### config.mk
export PLATFORM = asap7
export DESIGN_NAME = if_fetch_queue
export DESIGN_NICKNAME = d
export VERILOG_FILES = /design/src/rtl/core_pkg.sv /design/src/rtl/sync_fifo.sv /design/src/rtl/if_fetch_queue.sv
export SDC_FILE = /design/constraint.sdc
export NUM_CORES = 1
export LEC_CHECK = 0
export ABC_AREA = 1
export BUFFER_PORTS_ARGS = -buffer_cell BUFx3_ASAP7_75t_R
export CAP_MARGIN = 25
export CORE_MARGIN = 1.2
export CORE_UTILIZATION = 40
export CORNER = BC
export CTS_BUF_LIST = BUFx4_ASAP7_75t_R BUFx8_ASAP7_75t_R
export CTS_CLUSTER_DIAMETER = 10
export DETAILED_ROUTE_END_ITERATION = 16
export GPL_TIMING_DRIVEN = 0
export MAX_ROUTING_LAYER = M5
export SYNTH_ARGS = -nofsm -noshare
export SYNTH_HDL_FRONTEND = slang
export SYNTH_SLANG_ARGS = --single-unit
### constraint.sdc
# times in ps, capacitances in fF
create_clock -name clk -period 260 [get_ports clk]
set_input_delay 52 -clock clk [delete_from_list [all_inputs] [get_ports clk]]
set_output_delay 52 -clock clk [all_outputs]
set_load 2 [all_outputs]
### src/rtl/core_pkg.sv
// Shared core definitions: widths, the NOP encoding, the fetch step
// and the {pc, instr} bundle handed from fetch to decode.
package core_pkg;

    localparam int DEF_XLEN = 32;
    localparam logic [31:0] NOP_INSTR = 32'h0000_0013;
    localparam int INSTR_STEP = 4;

    typedef struct packed {
        logic [DEF_XLEN-1:0] pc;
        logic [31:0]         instr;
    } fetch_entry_t;

endpackage

### src/rtl/sync_fifo.sv
// Generic synchronous FIFO with clear; head and occupancy are
// taken straight from registers.
module sync_fifo #(
    parameter int               WIDTH   = 8,
    parameter int               DEPTH   = 4,
    parameter logic [WIDTH-1:0] RST_VAL = '0
) (
    input  logic                   clk,
    input  logic                   rst,
    input  logic                   i_push,
    input  logic                   i_pop,
    input  logic                   i_clear,
    input  logic [WIDTH-1:0]       i_din,
    output logic [WIDTH-1:0]       o_head,
    output logic [$clog2(DEPTH):0] o_count,
    output logic                   o_nempty
);

    localparam int AW = (DEPTH > 1) ? $clog2(DEPTH) : 1;
    localparam int CW = $clog2(DEPTH) + 1;

    logic [WIDTH-1:0] r_mem [DEPTH];
    logic [AW-1:0]    r_wptr;
    logic [AW-1:0]    r_rptr;
    logic [CW-1:0]    r_count;
    logic             r_nempty;
    logic [CW-1:0]    w_cnt_nxt;

    function automatic logic [AW-1:0] f_inc(input logic [AW-1:0] p);
        return (p == AW'(DEPTH - 1)) ? '0 : p + AW'(1);
    endfunction

    always_comb begin
        w_cnt_nxt = r_count;
        if (i_push && !i_pop) begin
            w_cnt_nxt = r_count + CW'(1);
        end else if (i_pop && !i_push) begin
            w_cnt_nxt = r_count - CW'(1);
        end
    end

    always_ff @(posedge clk) begin
        if (!rst) begin
            r_wptr   <= '0;
            r_rptr   <= '0;
            r_count  <= '0;
            r_nempty <= 1'b0;
            for (int i = 0; i < DEPTH; i++) begin
                r_mem[i] <= RST_VAL;
            end
        end else if (i_clear) begin
            r_wptr   <= '0;
            r_rptr   <= '0;
            r_count  <= '0;
            r_nempty <= 1'b0;
        end else begin
            if (i_push) begin
                r_mem[r_wptr] <= i_din;
                r_wptr        <= f_inc(r_wptr);
            end
            if (i_pop) begin
                r_rptr <= f_inc(r_rptr);
            end
            r_count  <= w_cnt_nxt;
            r_nempty <= (w_cnt_nxt != '0);
        end
    end

    assign o_head   = r_mem[r_rptr];
    assign o_count  = r_count;
    assign o_nempty = r_nempty;

endmodule

### src/rtl/if_fetch_queue.sv
// Decoupled instruction fetch: credit-limited in-order requests,
// a tag FIFO of in-flight PCs and a queue feeding IF/ID.
module if_fetch_queue
    import core_pkg::*;
#(
    parameter int              XLEN     = DEF_XLEN,
    parameter int              DEPTH    = 4,
    parameter int              MAX_OUT  = 2,
    parameter logic [XLEN-1:0] RESET_PC = '0
) (
    input  logic                   clk,
    input  logic                   rst,
    output logic                   imem_req,
    output logic [XLEN-1:0]        imem_addr,
    input  logic                   imem_gnt,
    input  logic                   imem_rvalid,
    input  logic [31:0]            imem_rdata,
    input  logic                   redirect,
    input  logic [XLEN-1:0]        redirect_pc,
    output logic                   id_valid,
    output logic [XLEN-1:0]        id_pc,
    output logic [31:0]            id_instr,
    input  logic                   id_ready,
    output logic [$clog2(DEPTH):0] occupancy
);

    localparam int OW = $clog2(MAX_OUT + 1);
    localparam int EW = XLEN + 32;
    localparam logic [EW-1:0] ENTRY_RST = {{XLEN{1'b0}}, NOP_INSTR};

    logic [XLEN-1:0]          r_fetch_pc;
    logic [OW-1:0]            r_discard;
    logic [XLEN-1:0]          w_tag;
    logic [$clog2(MAX_OUT):0] w_tag_cnt;
    logic                     w_tag_nempty;
    logic [EW-1:0]            w_head;
    int                       w_out;
    logic                     w_grant;
    logic                     w_drop;
    logic                     w_accept;
    logic                     w_pop;

    // Live tags plus pending drops is exactly the in-flight count.
    assign w_out = int'(w_tag_cnt) + int'(r_discard);

    assign imem_req = rst && !redirect && (w_out < MAX_OUT)
                   && (w_out + int'(occupancy) < DEPTH);
    assign imem_addr = r_fetch_pc;

    assign w_grant  = imem_req && imem_gnt;
    assign w_drop   = imem_rvalid && !redirect && (r_discard != '0);
    assign w_accept = imem_rvalid && !redirect && (r_discard == '0)
                   && w_tag_nempty;
    assign w_pop    = id_valid && id_ready && !redirect;

    always_ff @(posedge clk) begin
        if (!rst) begin
            r_fetch_pc <= RESET_PC;
            r_discard  <= '0;
        end else if (redirect) begin
            r_fetch_pc <= {redirect_pc[XLEN-1:2], 2'b00};
            r_discard  <= OW'(w_out - int'(imem_rvalid));
        end else begin
            if (w_grant) begin
                r_fetch_pc <= r_fetch_pc + XLEN'(INSTR_STEP);
            end
            if (w_drop) begin
                r_discard <= r_discard - OW'(1);
            end
        end
    end

    sync_fifo #(
        .WIDTH   (XLEN),
        .DEPTH   (MAX_OUT),
        .RST_VAL ('0)
    ) u_tag_fifo (
        .clk      (clk),
        .rst      (rst),
        .i_push   (w_grant),
        .i_pop    (w_accept),
        .i_clear  (redirect),
        .i_din    (r_fetch_pc),
        .o_head   (w_tag),
        .o_count  (w_tag_cnt),
        .o_nempty (w_tag_nempty)
    );

    sync_fifo #(
        .WIDTH   (EW),
        .DEPTH   (DEPTH),
        .RST_VAL (ENTRY_RST)
    ) u_data_q (
        .clk      (clk),
        .rst      (rst),
        .i_push   (w_accept),
        .i_pop    (w_pop),
        .i_clear  (redirect),
        .i_din    ({w_tag, imem_rdata}),
        .o_head   (w_head),
        .o_count  (occupancy),
        .o_nempty (id_valid)
    );

    assign id_pc    = w_head[EW-1:32];
    assign id_instr = w_head[31:0];

endmodule

# Word level (Yosys, flattened, before mapping)
# Memories as Yosys holds them, arrays and structs flattened. A register that Yosys moved wholly into a read port is not among the register bits.
# Index checks and enable logic that the tools add are counted.
# classes
n_addsub	13
order_cmp	2
eq_ne	2
muxes	31
n_bitwise	1
n_reduce_logical	27
# ops
op	n
32-bit 2-to-1 mux	3
64-bit 2-to-1 mux	1
64-bit OR reduction	1
32-bit by 3-bit adder with 32-bit output (second input constant)	1
32-bit OR reduction	1
2-bit 2-to-1 mux	9
1-bit 2-to-1 mux	16
1-bit logical AND	14
2-bit nonzero test	4
2-bit by 1-bit adder with 2-bit output (second input constant)	3
3-bit 2-to-1 mux	2
3-bit by 3-bit adder with 4-bit output	1
2-bit == test (second input constant)	2
1-bit logical NOT	4
4-bit by 3-bit < comparator with 1-bit output (second input constant)	1
2-bit by 1-bit subtractor with 2-bit output (second input constant)	2
2-bit by 2-bit adder with 3-bit output	1
3-bit by 1-bit adder with 3-bit output (second input constant)	1
3-bit by 2-bit < comparator with 1-bit output (second input constant)	1
3-bit nonzero test	1
3-bit by 1-bit subtractor with 3-bit output (second input constant)	1
1-bit adder (second input constant)	2
2-bit logical NOT	1
2-bit OR reduction	1
other kinds (2)	2
# word_totals
regBits	47
ramBits	320
input_bits	70
output_inout_bits	101
word_cells	89
memories	2
# mem_list
memory	depth	word_bits	read_ports	rd_ports_with_merged_regs	write_ports	line	source
u_data_q.r_mem	4	64	1	1	4	sync_fifo.sv:22	logic [WIDTH-1:0] r_mem [DEPTH];
u_tag_fifo.r_mem	2	32	1	1	2	sync_fifo.sv:22	

# Depth between registers and ports, before layout
# logic_depth
word_depth	11
mapped_depth	11
ltp_nobuf	10

# Modules after synthesis
# From an unflattened synthesis, not the netlist that was laid out.
# unflattened
hier_cells	1876
area_unflattened_um2	256.521
# modules_own_cells
module	n_inst	cells_each	area_each_um2	seq_area_each_um2
sync_fifo at u_data_q	1	1200	170.528	77.566
sync_fifo at u_tag_fifo	1	313	43.725	20.412
if_fetch_queue	1	363	42.267	9.331

# Worst setup path before layout
# OpenSTA, ideal clock, no wires.
# synth_path
path_type	input-to-reg
from	input redirect
to	register u_data_q.r_nempty (netlist: u_data_q.o_nempty)
arrival_time_ps	207.7
required_time_ps	244.9
slack_ps	37.2
path_stages	11
cell_sequence	BUFx3 INVx2 BUFx3 AND3x1 NOR2x1 INVx1 NAND2x1 OR2x2 NAND2x1 OAI21x1 NAND2x1
# synth_between
elab_chain_len	9
# synth_rtl
element	line	source
start, declared	if_fetch_queue.sv:18	input logic redirect,
1-bit logical NOT	if_fetch_queue.sv:52, if_fetch_queue.sv:54	
1-bit logical AND (2 in a row)	if_fetch_queue.sv:52	assign w_accept = imem_rvalid && !redirect && (r_discard == '0)
1-bit logical AND	if_fetch_queue.sv:53	&& w_tag_nempty;
1-bit logical NOT	sync_fifo.sv:37	end else if (i_pop && !i_push) begin
1-bit logical AND	sync_fifo.sv:37	
3-bit 2-to-1 mux	sync_fifo.sv:37	
3-bit 2-to-1 mux	sync_fifo.sv:35	if (i_push && !i_pop) begin
3-bit nonzero test	sync_fifo.sv:65	r_nempty <= (w_cnt_nxt != '0);
end signal, assigned	sync_fifo.sv:65	
end, declared	sync_fifo.sv:26	logic r_nempty;
# Several ways; a longest one is shown, not always the timed one.
# A chain may end at the register's enable or synchronous reset.

==> run summary <==
Outcome -> finished, violations left
Failing checks -> setup timing
Peak Freq -> 3600 MHz
Area of the core -> 581 um2
Post-route setup TNS -> -826 ps
Initial DRT Pass Iterations -> 5
Simple-gate share of the synthesized area -> 12.8%
Setup violators final -> 62
Die Wd -> 26.6 um
Adder-cell share of the synthesized area -> 0%
Gpl congestion -> 0.609
DR top layer -> M5
Row count -> 89
P_leak -> 171 nW
CTS root buffer -> BUFx8
Num CTS Buffers -> 43
# nets final -> 2058
Syn_area_per_cell -> 0.137 um2
Reg-to-reg setup timing slack -> 15 ps
Worst min-delay path category -> input pin to flip-flop
Port Buffers -> 163
Worst setup SP type -> flip-flop
Final wirelength -> 5.32 mm
Max-Cap Viols -> 0
Seq cells post-synth -> 356
Xor and xnor area share after synthesis -> 1.09%
Power Density -> 15700 nW/um2
Non-Filler Cell Area, Final -> 273 um2
M2 WL -> 2.32 mm
Largest net degree at the start of global routing -> 12
Leading area contributor after synthesis -> DFFHQNx1
Sw Share -> 22.5%
Cell Chain, Critical Path -> BUFx6f > INVx8 > BUFx6f > AO21x1 > AO21x1 > NAND2x1 > BUFx3
Slowest stage cell, crit path -> DFFHQNx1
Hold_sp -> imem_rdata[4]
Worst skew pair latency -> 64 ps
DP HPWL -> 3.91 mm
RSZ-0062 raised after global routing -> true
Final Slew Violations -> 0
DP Worst Slack -> 1.00 ps
Pin slew with the least headroom to its limit -> 61.4 ps
Routed length per placed instance -> 2.42 um
Comb power frac -> 7.6%
VDD IR max -> 0.00454 V
Slowest Stage Delay on Critical Path -> 39 ps
IO Pins -> 171
Fin crit period -> 278 ps
Final hold violation count -> 0
DRC viols -> 0
Arrival time worst endpoint -> 226 ps
Post-DRT Antenna Nets -> 0
Placed insts -> 2061
CTS tree -> done
Layout area overhead -> 16.1%
Starting Density -> 40.5%
Core Util, Final -> 47.0%
R2R depth -> 10
Share of layout cells above drive strength 1 -> 27.3%
Die Span Y -> 26.6 um
Setup CP Type -> flip-flop to output pin
N_diodes -> 0
Fin worst setup slack -> -17.7 ps
Clk pin slew, worst setup/hold paths -> 12 ps
Grt ovf -> 0
Worst EP required -> 208 ps
Crit Reg-Reg Startpoint -> r_discard[0]
Net switching power -> 0.965 mW
Reg2reg end -> u_data_q.r_mem[2][56]
Flop pwr share -> 49.3%
WHS -> 5.04 ps
Sequential share of the synthesized area -> 44.1%
First-pass GRT wire length -> 8.11 mm
Internal power -> 3.32 mW
Clock power share -> 43.2%
Die area -> 710 um2
Critical path peak fanout -> 10
Synth area leaders -> DFFHQNx1 (44%), OAI22x1 (13%), AO21x1 (13%)
DP Area -> 255 um2
Non-filler instance count after layout -> 2196
Vias -> 16.0k
Hold Path End -> u_data_q.r_mem[0][4]
Largest family of logic cells by synthesized area -> compound AO/OA/AOI/OAI gates
M4 wire length -> 385 um
Clock Sinks -> 356
Vias per cell -> 7.28
Worst relative slew slack -> 80.8%
Post-synthesis cell count -> 1717
Syn Std Cell Area -> 235 um2
Yosys cell types -> 33
Vias in the first global route -> 14.9k
Power Total -> 4.29 mW
Yosys top cell area share -> 44.1%
GRT Resource Usage Total -> 11.6%
DRC violation total after the first TritonRoute iteration -> 313
Period utilisation layout -> 107%
Worst hold stages -> 2
M3 wire length -> 2.50 mm
YS warnings -> 1
CTS H-Tree Depth -> 2
Area fraction in compound gates after synthesis -> 33.7%
Clock buffer depth -> 3
Crit path capture type -> output pin
Clock skew -> 3.38 ps
==> layer usage <==
layer | track usage [%] | vias to the layer above
M4 | 2.17 | 135
M7 | - | -
M3 | 17.6 | 631
M1 | - | 6420
M2 | 21.8 | 8808
M6 | - | 0
M5 | 1.71 | 0
==> kinds of logic (layout without fill, tap and decap cells) <==
family / Yosys count / after routing
AO/OA/AOI/OAI: 703 / 703
XOR/XNOR: 16 / 16
buffers and inverters: 322 / 620
flip-flops: 356 / 356
other: 1 / 4
AND/OR/NAND/NOR: 319 / 319
==> cell type report <==
type | instances | area [um2]
Inverter | 172 | 7.74
Buffer | 150 | 13.8
Clock inverter | 5 | 0.306
Multi-Input combinational cell | 1038 | 112
Sequential cell | 356 | 104
Clock buffer | 70 | 11.2
Tap cell | 178 | 5.19
Fill cell | 2853 | 308
Tie cell | 4 | 0.175
Timing Repair inverter | 1 | 0.102
Timing Repair Buffer | 222 | 18.8
==> worst max-delay path, delay by kind of cell (launching register included) <==
family                 cells  cell delay, ps
AND/OR/NAND/NOR            1              14
AO/OA/AOI/OAI              2              34
buffers and inverters      4              63
flip-flops                 1              39
==> synth_stat cells <==
library cell and n:
OAI21x1 27, NOR2x1 117, AO21x1 338, BUFx4f 5
AO22x1 30, OA211x2 10, AND3x1 11, INVx2 3
INVx1 169, XOR2x2 15, NOR2x2 3, AND2x2 35
OAI22x1 207, NAND3x2 1, OR2x2 2, NAND2x2 7
TIELOx1 1, AOI22x1 29, OA21x2 20, NAND2x1 116
BUFx6f 2, XNOR2x2 1, AND2x4 1, AOI21x1 39
OR3x1 2, AND4x1 3, OR4x1 4, OA22x2 3
NOR3x1 3, BUFx3 36, NAND3x1 14, BUFx2 107
DFFHQNx1 356
==> how the worst max path moves through the flow <==
| stage | startpoint | endpoint | slack, ps | cells past startpoint |
|---|---|---|---|---|
| global placement | flip-flop | id_pc[14] | 4 | 7 |
| CTS | flip-flop | id_pc[23] | -20 | 7 |
| global route | flip-flop | id_pc[19] | -30 | 7 |
| finish | flip-flop | id_pc[20] | -18 | 7 |
| floorplan | redirect | u_data_q.o_nempty | 37 | 11 |
| detailed placement | flip-flop | id_pc[14] | 1 | 7 |
==> power by group through the flow <==
stage	Combinational (mW)	Sequential (mW)	Clock, mW
after floorplan	0.222	2.17	0
after global placement	0.306	2.18	0
after detailed placement	0.306	2.18	0
after CTS	0.327	2.11	1.87
after global routing	0.340	2.11	1.94
final	0.325	2.11	1.85
==> repair_timing <==
item | 4_1_cts | 5_1_grt
setup endpoints to repair | 62 | 62
setup buffers | 1 | 0
resized for setup | 72 | 14
hold endpoints to repair | 57 | 0
hold buffers | 56 | 0
pin swaps | 1 | 5
gates cloned | 0 | 3
==> cells in the final DEF (no fill, tap or decap), types with 20 or more instances in the layout <==
| cell | count |
|---|---|
| BUFx8 | 56 |
| OAI22x1 | 207 |
| BUFx3 | 204 |
| AOI21x1 | 39 |
| NOR2x1 | 117 |
| AO21x1 | 338 |
| NAND2x1 | 116 |
| AO22x1 | 30 |
| DFFHQNx1 | 356 |
| OAI21x1 | 27 |
| BUFx2 | 136 |
| AND2x2 | 35 |
| INVx1 | 167 |
| AOI22x1 | 29 |
| OA21x2 | 20 |
==> state kept, by name (all words and copies together), names as in the netlist, 2 cells and up, named ones only <==
signal	cells
imem_addr	30
r_discard	2
u_data_q.o_count	3
u_data_q.r_mem	248
u_data_q.r_rptr	2
u_data_q.r_wptr	2
u_tag_fifo.o_count	2
u_tag_fifo.r_mem	60
(Power assumes the default switching activity.)
